==> src/rtl/or_reduce_pipe.sv <==
// Masked WIDTH-input OR reduction built as a FANIN-ary tree, optionally registered per level, with sticky mode.
// Latency max(1,D) cycles when PIPE=1, else 1; accepts one sample every cycle and never stalls.
module or_reduce_pipe #(
    parameter int WIDTH  = 16,
    parameter int FANIN  = 2,
    parameter int PIPE   = 1,
    parameter int STICKY = 0
) (
    input  logic             CLK,
    input  logic             RN,
    input  logic [WIDTH-1:0] A,
    input  logic [WIDTH-1:0] M,
    input  logic             V,
    input  logic             CLR,
    output logic             Y,
    output logic             YV
);

    function automatic int calc_depth(input int w, input int f);
        int n;
        int d;
        n = w;
        d = 0;
        while (n > 1) begin
            n = (n + f - 1) / f;
            d = d + 1;
        end
        return d;
    endfunction

    localparam int D  = calc_depth(WIDTH, FANIN);
    localparam int NL = D + 1;
    localparam int L  = (PIPE != 0 && D > 1) ? D : 1;

    // lvl[k] holds the OR outputs of tree level k, zero above that level's width
    logic [WIDTH-1:0] lvl     [NL];
    logic [WIDTH-1:0] stage_d [NL];
    logic [WIDTH-1:0] stage_q [NL];
    logic [L-1:0]     vld_d;
    logic [L-1:0]     vld_q;
    logic             y_d;
    logic             y_q;
    logic             end_or;
    logic             end_vld;
    logic [WIDTH-1:0] src;
    int               idx;

    always_comb begin
        for (int k = 0; k < NL; k++) begin
            lvl[k]     = '0;
            stage_d[k] = '0;
        end
        src    = '0;
        idx    = 0;
        lvl[0] = A & M;
        for (int k = 1; k < NL; k++) begin
            // With PIPE, the final level is left unregistered: it feeds the output flop directly
            src = (PIPE != 0 && k > 1) ? stage_q[k-1] : lvl[k-1];
            for (int j = 0; j < WIDTH; j++) begin
                for (int f = 0; f < FANIN; f++) begin
                    idx = j * FANIN + f;
                    if (idx < WIDTH) begin
                        lvl[k][j] = lvl[k][j] | src[idx];
                    end
                end
            end
            stage_d[k] = lvl[k];
        end
        end_or = lvl[D][0];

        vld_d    = vld_q;
        vld_d[0] = V;
        for (int i = 1; i < L; i++) begin
            vld_d[i] = vld_q[i-1];
        end
        end_vld = vld_d[L-1];

        y_d = y_q;
        if (STICKY != 0) begin
            // A valid set outranks a concurrent clear so an event is never dropped
            if (end_vld && end_or) begin
                y_d = 1'b1;
            end else if (CLR) begin
                y_d = 1'b0;
            end
        end else if (end_vld) begin
            y_d = end_or;
        end
    end

    always_ff @(posedge CLK) begin
        if (!RN) begin
            for (int k = 0; k < NL; k++) begin
                stage_q[k] <= '0;
            end
            vld_q <= '0;
            y_q   <= 1'b0;
        end else begin
            for (int k = 0; k < NL; k++) begin
                stage_q[k] <= stage_d[k];
            end
            vld_q <= vld_d;
            y_q   <= y_d;
        end
    end

    assign Y  = y_q;
    assign YV = vld_q[L-1];

endmodule

==> config.mk <==
export PLATFORM = asap7
export DESIGN_NAME = or_reduce_pipe
export DESIGN_NICKNAME = d
export VERILOG_FILES = /design/src/rtl/or_reduce_pipe.sv
export SDC_FILE = /design/constraint.sdc
export NUM_CORES = 1
export LEC_CHECK = 0
export CAP_MARGIN = 25
export CORE_AREA = 0.8 0.8 4.9 5.1
export CORNER = TC
export CTS_BUF_LIST = BUFx4_ASAP7_75t_R BUFx8_ASAP7_75t_R BUFx16f_ASAP7_75t_R
export CTS_CLUSTER_DIAMETER = 8
export CTS_CLUSTER_SIZE = 16
export DETAILED_ROUTE_END_ITERATION = 10
export DIE_AREA = 0 0 5.7 5.9
export DONT_BUFFER_PORTS = 1
export GPL_TIMING_DRIVEN = 1
export HOLD_SLACK_MARGIN = 15.0
export PLACE_DENSITY = 0.72
export SLEW_MARGIN = 20
export SYNTH_ARGS = -nofsm -noshare
export SYNTH_HDL_FRONTEND = slang
export SYNTH_SLANG_ARGS = --single-unit
==> constraint.sdc <==
# times in ps, capacitances in fF
create_clock -name CLK -period 325 [get_ports CLK]
set_input_delay 32.5 -clock CLK [delete_from_list [all_inputs] [get_ports CLK]]
set_output_delay 32.5 -clock CLK [all_outputs]
set_load 3 [all_outputs]
==> Word level (Yosys, flattened, before mapping) <==
Memories as Yosys holds them, arrays and structs flattened.
Index checks and enable logic that the tools add are counted.
{ "totals": {"elab_cells": 48, "reg_bits": 5, "out_inout_bits": 2, "ramBits": 40, "in_bits": 36, "mem_count": 1} }
{ "classes": {"n_mux": 7, "bitwise_logic": 38} }
{ "mem_list": {"columns": ["name", "words", "width", "rd", "rd_clocked_by_memory_dff", "wr", "line", "source"], "rows": [
  ["stage_q", 5, 8, 3, 0, 5, "38", "logic [WIDTH-1:0] stage_q [NL];"]
]} }
{ "ops": {"columns": ["cell", "n"], "rows": [
  ["two-way mux 8 bit", 5],
  ["OR 1 bit", 25],
  ["bitwise AND 16 bit", 1],
  ["OR 1 bit (both inputs constant)", 12],
  ["two-way mux 1 bit", 2]
]} }

==> Depth between registers and ports, before layout <==
Gate-level depths: netlist of the first run.
{ "depth": {"word_depth": 3, "mapped_depth": 2, "ltp_nobuf": 2} }

==> Worst setup path after synthesis of the first run <==
No wires, ideal clock.
{ "synth_timing": {"kind": "register to register", "startpoint": "register vld_q[2]", "endpoint": "register y_q, in the netlist Y", "t_arrival_ps": 99.3, "t_required_ps": 304.8, "path_stages_with_launch": 3, "synth_period_minus_slack_ps": 119.5, "setup_time_ps": 20.2, "path_buffers": 0, "setup_slack_ps": 205.5, "path_cell_list": "DFFHQNx1 > NAND2x1 > OA211x2"} }
{ "synth_lines": {"columns": ["element", "line", "source"], "rows": [
  ["from (decl)", "40", "logic [L-1:0] vld_q;"],
  ["from (signal assigned)", "102", "vld_q <= vld_d;"],
  ["to (signal assigned)", "103", "y_q <= y_d;"],
  ["to (decl)", "42", "logic y_q;"]
]} }

==> Final worst setup path of the first run <==
{ "layout_timing": {"startpoint": "register y_q, in the netlist Y", "endpoint": "output port Y"} }
{ "layout_lines": {"columns": ["element", "line", "source"], "rows": [
  ["to (decl)", "15", "output logic Y,"]
]} }
No word-level cell between the ends.

==> results of run 1 <==
-- final timing paths --
kind,startpoint,end,slack [ps],depth (start not counted)
setup / recovery,Y,Y,160,1
hold / removal,V,vld_q[0],15,3
setup reg to reg,vld_q[2],Y,208,2
hold reg to reg,stage_q[0][17],stage_q[0][24],47,1
-- report_power, final --
group / switching [W] / leakage [nW] / internal (W)
Sequential: 0.00000184 / 4.29 / 0.0000731
Clock: 0.0000200 / 0.477 / 0.0000221
Combinational: 0.00000426 / 3.63 / 0.00000748
Total: 0.0000261 / 8.40 / 0.000103
-- cell usage in the layout (no fill, tap or decap) --
| cell type | n |
|---|---|
| BUFx2 | 18 |
| AO22x1 | 8 |
| BUFx4 | 4 |
| INVx2 | 1 |
| NOR2x1 | 3 |
| INVx1 | 2 |
| NAND2x1 | 2 |
| DFFHQNx1 | 19 |
| OA211x2 | 1 |
| AOI21x1 | 6 |
| AND2x2 | 9 |
-- flip-flops by register name, indices dropped and copies added, names as in the netlist --
register / cells
stage_q: 14
vld_q: 4
Y: 1
-- repair_timing --
item | 4_1_cts | 5_1_grt
hold buffers | 18 | 0
endpoints found under the hold margin | 19 | 0
setup buffers | 0 | 0
-- logic make-up after synthesis --
| logic type | Yosys count | share of synthesized area |
|---|---|---|
| simple gates | 14 | 0.137 |
| buf+inv | 4 | 0.0327 |
| compound gates | 15 | 0.209 |
| flops | 19 | 0.621 |
-- layout make-up --
class | instances | area (um2) | area share
multi-input combinational | 29 | 3.09 | 0.272
inverter | 3 | 0.146 | 0.0128
clock buffer | 4 | 0.408 | 0.0359
tap | 30 | 0.875 | 0.0769
sequential | 19 | 5.54 | 0.487
timing repair buffer | 18 | 1.31 | 0.115
-- metrics by stage --
| step | instance area (um2) | instances | util | power (W) | hold WS (ps) |
|---|---|---|---|---|---|
| final | 11.4 | 103 | 0.693 | 0.000129 | 15.5 |
| after floorplan | 8.92 | 52 | - | 0.0000848 | 38.5 |
| after CTS | 11.4 | 103 | 0.693 | 0.000129 | 15.5 |
| after global routing | 11.4 | 103 | 0.693 | 0.000132 | 15.1 |
| after global placement | 9.65 | 81 | 0.588 | 0.0000843 | 38.6 |
| after detailed placement | 9.65 | 81 | 0.588 | 0.0000847 | 38.8 |
-- metal layers --
| metal | vias to the layer above | global-route usage |
|---|---|---|
| M6 | 0 | 0 |
| M3 | 48 | 0.111 |
| M7 | - | 0 |
| M5 | 0 | 0.0355 |
| M1 | 217 | - |
| M2 | 240 | 0.0670 |
| M4 | 8 | 0.0517 |
==> qor.yml, run 1 <==
firstDrtPassIters: 2
drcViolationCount: 0
clk_path_buf_depth: 2
vias: 513
drt-total-wl_um: 124
root_buffer: "BUFx4"
slew_violations: 0
synthCells: 52
yosys_register_bits: 19
m2_length_um: 38
port_buffers: 0
timing.final.crit_period_ps: 165
core_um2: 16.4
required_ps: 293
hold_path.class: "input pin to flip-flop"
setup_slack_ps: 160
hold_viol: 0
startpoint_type: "flip-flop"
yosys_warnings: 1
critPathTopFamily: "flip-flops"
tns_ps: 0
die_h_um: 5.90
grt_pass1_vias: 629
gr-total-overflow: 0
criticalPathCategory: "flip-flop to primary output"
syn_nets: 88
synth.distinct_cells: 10
worstPathMaxFanout: 2
wire_per_inst_um: 1.20
finalCritPeriodShare: 0.508
std_cell_rows: 15
end_kind: "primary output"
gp_routability_congestion: 0.588
max_slew_margin: 0.832
wl_m3_um: 55
path_buf_inv: 1
drive_above_1_share: 0.452
worst_clock_skew_ps: 1.91
yosys-top-cells-count: "19 x DFFHQNx1, 9 x AND2x2, 8 x AO22x1"
clk_pin_slew_worst_paths_ps: 20
fp.dieW_um: 5.70
area_growth_pct: 27.5
antenna_cells: 0
yosysMostFrequentCell: "DFFHQNx1"
grt_max_degree: 12
synth_top_cell_area_share: 0.621
avgSynthCellArea_um2: 0.172
cts.sinks: 19
start_util: 0.544
grtUsageTotal: 0.0533
cts_resized: 0
cpPeakStageDelay_ps: 57
ant_nets: 0
avgViaCountPerCell: 4.98
tightest_slew_ps: 53.7
vdd_drop_max_mv: 3.17
status: "completed"
htreeDepth: 1
drv_cap: 0
m4RoutedLength_um: 25
die_area_um2: 33.6
synth_area_um2: 8.92
cts_tree: "done"
synth-main-ff-cell: "DFFHQNx1"
setup_viol: 0
power.density_nw_per_um2: 11300
nNetsFinal: 110
clk_latency_ps: 51
drtIter0Drc: 5
yosys.area.top_type: "DFFHQNx1"
synthArstFlopShare: 0
grt_pass1_wl_um: 223
dpl.hpwl_um: 100
p_leak_nw: 8.40
fillers: 71
synth_area_leaders: "DFFHQNx1 62%, AO22x1 12%, AND2x2 8.8%"
crit_slowest_cell: "DFFHQNx1"
cp_cell_sequence: "INVx1"
max_freq_mhz: 6060
routed.top_layer: "M5"
post-place-ws_ps: 203
ios: 38
critPathArrivalTime_ps: 133
numCtsBuffers: 3
synth_seq_area_share: 0.621
rsz0062_at_grt: "false"
(Power assumes the default switching activity.)
==> inputs of run 2 (changes only) <==
ABC_AREA = 1   (was default)
CORE_AREA = default   (was 0.8 0.8 4.9 5.1)
CORE_MARGIN = 0.75   (was default)
CORE_UTILIZATION = 53   (was default)
DIE_AREA = default   (was 0 0 5.7 5.9)
PLACE_DENSITY = 0.73   (was 0.72)
clock period = 140 ps   (was 325 ps; I/O delays follow)
==> qor.yml, run 2 <==
start_util: 0.568
drt-total-wl_um: 235
grt_max_degree: 18
p_clk_frac: 0.287
hold_viol: 0
largest_register_ffs: 14
synthCells: 62
timing.hold.ws_ps: 16.3
rrSetupSlack_ps: 7
tightest_slew_ps: 39.7
firstDrtPassIters: 4
avgViaCountPerCell: 5.15
yosys_warnings: 1
core_um2: 17.3
setup_slack_ps: -11.4
drtIter0Drc: 7
seqPwrFrac: 0.544
yosys.area.top_type: "DFFHQNx1"
p_switching_w: 0.0000775
ios: 38
power.density_nw_per_um2: 20500
gr-total-overflow: 0
drcViolationCount: 0
criticalPathCategory: "flip-flop to primary output"
synth.distinct_cells: 9
dpl.hpwl_um: 87.7
end_kind: "primary output"
cts.sinks: 19
m2_length_um: 77
rsz0062_at_grt: "true"
drive_above_1_share: 0.546
grt_pass1_wl_um: 380
yosysMostFrequentCell: "DFFHQNx1"
wire_per_inst_um: 1.47
grt_pass1_vias: 910
vdd_drop_max_mv: 9.62
drv_cap: 0
root_buffer: "BUFx4"
clk_pin_slew_worst_paths_ps: 23
synth_area_leaders: "DFFHQNx1 56%, AOI21x1 17%, NAND2x1 15%"
yosys-top-cells-count: "19 x DFFHQNx1, 17 x NAND2x1, 14 x AOI21x1"
vias: 824
internal_power_w: 0.000242
die_area_um2: 33.7
finalCritPeriodShare: 1.08
violations: "setup timing"
nNetsFinal: 167
worstPathMaxFanout: 2
timing.final.crit_period_ps: 151
post-place-ws_ps: 22.3
top_register: "stage_q"
startpoint_type: "flip-flop"
p_sw_frac: 0.243
yosys_register_bits: 19
synth_seq_area_share: 0.565
synthArstFlopShare: 0
die_h_um: 5.80
worst_clock_skew_ps: 3.29
hold_path.class: "input pin to flip-flop"
port_buffers: 0
std_cell_rows: 15
design_area_um2: 15.6
antenna_cells: 0
avgSynthCellArea_um2: 0.158
cts_tree: "done"
p_total_w: 0.000319
clk_path_buf_depth: 2
fp.dieW_um: 5.80
grtUsageTotal: 0.0902
critPathArrivalTime_ps: 137
power_frac_comb: 0.169
synth_top_cell_area_share: 0.565
place_inst: 92
syn_nets: 98
synth_area_um2: 9.81
placed_area_um2: 10.5
layout_common_cells: "61 x BUFx2, 19 x DFFHQNx1, 17 x NAND2x1"
p_leak_nw: 13.3
final_common_cell: "BUFx2"
max_slew_margin: 0.876
slew_violations: 0
max_freq_mhz: 6600
m4RoutedLength_um: 18
htreeDepth: 1
numCtsBuffers: 3
clk_latency_ps: 52
synth-main-ff-cell: "DFFHQNx1"
area_growth_pct: 58.8
setup_viol: 1
required_ps: 126
gp_routability_congestion: 0.462
ant_nets: 0
final_cells: 160
wl_m3_um: 125
status: "finished, violations left"
## run 2: changes by cell type in the layout (fill, tap and decap cells not counted), sizes merged
cell / before / now
AO22: 8 / 0
OA211: 1 / 0
INV: 3 / 5
AOI21: 6 / 14
NOR2: 3 / 5
NAND2: 2 / 17
BUF: 22 / 68
AND2: 9 / 1
OAI21: 0 / 1
## run 2: final cells by class
cell class	instances	area [um2]
flip-flops and latches	19	5.54
well taps	30	0.875
multi-input cells	38	3.76
inverters	4	0.248
repair buffers	65	4.80
fillers	58	1.69
clock inverters	1	0.0583
clock buffers	3	0.306
## run 2: logic make-up (layout without fill, tap and decap cells)
family,Yosys count,after routing,share of synthesized area
AND/OR/NAND/NOR,23,23,0.205
buffers and inverters,5,73,0.0520
flip-flops,19,19,0.565
AO/OA/AOI/OAI,15,15,0.178
## run 2: path summary, 6_finish.rpt
| path | to | start | depth (start not counted) |
|---|---|---|---|
| max | Y | Y | 2 |
| min | stage_q[0][13] | A[11] | 5 |
| max reg2reg | Y | Y | 5 |
| min reg2reg | stage_q[0][24] | stage_q[0][17] | 1 |
## run 2: critical path, stage by stage (launching register included)
cell and delay (ps):
DFFHQNx1 51, INVx1 14, BUFx3 22
## run 2: power by group through the flow
stage	clock network, W	logic [W]	registers, W
after floorplan	0	0.0000196	0.000180
after global placement	0	0.0000185	0.000180
after detailed placement	0	0.0000188	0.000180
after CTS	0.0000896	0.0000509	0.000174
after global routing	0.0000954	0.0000566	0.000174
final	0.0000915	0.0000541	0.000174
## run 2: stage by stage
stage	util	setup TNS, ps
floorplan	-	0
global placement	0.608	0
detailed placement	0.608	0
CTS	0.892	-11.8
global route	0.902	-17.4
finish	0.902	-11.4
## run 2: what timing repair did
item,in CTS,in global routing
hold buffers,61,0
resized for setup,0,0
setup buffers,1,2
endpoints found under the setup margin,1,2
hold endpoints to repair,19,0
## run 2: layer usage
metal | track usage | up-vias | part of all wire
M2 | 0.161 | 409 | 0.33
M4 | 0.0239 | 23 | 0.077
M6 | 0 | 0 | 0
M1 | - | 331 | -
M3 | 0.209 | 61 | 0.53
M7 | 0 | - | 0
M5 | 0.0420 | 0 | 0.060
==> inputs of run 3 (changes only) <==
BUFFER_PORTS_ARGS = -buffer_cell BUFx2_ASAP7_75t_R   (was default)
CORE_UTILIZATION = 45   (was 53)
DONT_BUFFER_PORTS = default   (was 1)
PLACE_DENSITY = 0.78   (was 0.73)
clock period = 160 ps   (was 140 ps; I/O delays follow)
==> qor.yml, run 3 (synthesized netlist as in run 2, its figures left out) <==
m2_length_um: 65
worst_clock_skew_ps: 2.52
end_kind: "primary output"
tns_ps: 0
std_cell_rows: 17
criticalPathCategory: "flip-flop to primary output"
clk_path_buf_depth: 2
grtUsageTotal: 0.0885
finalCritPeriodShare: 0.957
required_ps: 144
seqPwrFrac: 0.516
antenna_cells: 0
cts_tree: "done"
wire_per_inst_um: 1.14
grt_pass1_wl_um: 381
root_buffer: "BUFx4"
gr-total-overflow: 0
internal_power_w: 0.000228
firstDrtPassIters: 2
rsz0062_at_grt: "false"
hold_viol: 0
cts.sinks: 19
cp_cell_sequence: "INVx1, BUFx3"
max_freq_mhz: 6530
clk_pin_slew_worst_paths_ps: 21
drive_above_1_share: 0.619
p_leak_nw: 14.5
drt-total-wl_um: 215
htreeDepth: 1
placed_area_um2: 13.2
design_area_um2: 17.5
post-place-ws_ps: 40.5
gp_routability_congestion: 0.466
drv_cap: 0
fp.dieW_um: 6.17
wl_m3_um: 110
avgViaCountPerCell: 4.60
timing.final.crit_period_ps: 153
ant_nets: 0
power_frac_comb: 0.193
ios: 38
start_util: 0.460
status: "completed"
hold_path.class: "input pin to flip-flop"
critPathTopFamily: "flip-flops"
clk_latency_ps: 51
vdd_drop_max_mv: 8.93
setup_slack_ps: 6.91
grt_pass1_vias: 977
top_register: "stage_q"
path_buf_inv: 2
max_slew_margin: 0.870
p_clk_frac: 0.291
vias: 869
grt_max_degree: 18
setup_viol: 0
nNetsFinal: 192
crit_slowest_cell: "DFFHQNx1"
final_common_cell: "BUFx2"
cpPeakStageDelay_ps: 50
die_h_um: 6.17
drcViolationCount: 0
p_sw_frac: 0.225
m4RoutedLength_um: 12
port_buffers: 36
worstPathMaxFanout: 2
startpoint_type: "flip-flop"
critPathArrivalTime_ps: 137
die_area_um2: 38.1
largest_register_ffs: 14
layout_common_cells: "88 x BUFx2, 19 x DFFHQNx1, 17 x NAND2x1"
slew_violations: 0
p_switching_w: 0.0000664
numCtsBuffers: 3
core_um2: 21.3
area_growth_pct: 78.8
dpl.hpwl_um: 113
drtIter0Drc: 18
routed.top_layer: "M5"
tightest_slew_ps: 41.6
power.density_nw_per_um2: 16800
run 3: cell type report:
| class | instances | area [um2] |
|---|---|---|
| repair buffers | 90 | 6.59 |
| inverters | 4 | 0.248 |
| multi-input cells | 38 | 3.76 |
| well taps | 34 | 0.991 |
| clock buffers | 4 | 0.408 |
| flip-flops and latches | 19 | 5.54 |
| fillers | 87 | 3.78 |
run 3: worst register-to-register path: cells and delay by family, from the launching register on:
| kind | cells | stage delay, ps |
|---|---|---|
| flops | 1 | 64 |
| buf+inv | 1 | 18 |
| compound gates | 1 | 11 |
| simple gates | 1 | 11 |
run 3: worst paths after layout:
kind / slack [ps] / start / end / cells after the start
worst max-delay path: 7 / Y / Y / 2
worst min-delay path: 18 / RN / stage_q[0][24] / 4
worst max register to register: 45 / vld_q[2] / Y / 3
worst min register to register: 46 / stage_q[0][17] / stage_q[0][24] / 1
run 3: timing repair:
item | CTS | global route
setup buffers | 0 | 1
hold endpoints to repair | 19 | 0
gates resized for setup | 0 | 1
endpoints found under the setup margin | 0 | 1
hold buffers | 53 | 0
run 3: power groups by stage:
stage                     Combinational, W  Sequential, W  Clock [W]
after CTS                        0.0000549       0.000152  0.0000857
final                            0.0000568       0.000152  0.0000857
after detailed placement         0.0000334       0.000157          0
after global placement           0.0000329       0.000157          0
after floorplan                  0.0000172       0.000157          0
after global routing             0.0000599       0.000152  0.0000910
run 3: per-layer routing:
metal / up-vias / track usage
M7: - / 0
M6: 0 / 0
M5: 0 / 0.0772
M4: 26 / 0.0366
M3: 48 / 0.180
M2: 414 / 0.144
M1: 381 / -
run 3: through the flow:
stage	std cells	utilization	total power (W)	hold slack, ps
4_1_cts	188	0.818	0.000293	18.0
5_1_grt	189	0.823	0.000303	18.8
3_5_place_dp	131	0.618	0.000191	39.2
2_1_floorplan	62	-	0.000174	19.0
3_3_place_gp	131	0.618	0.000190	38.8
6_report	189	0.823	0.000295	17.6
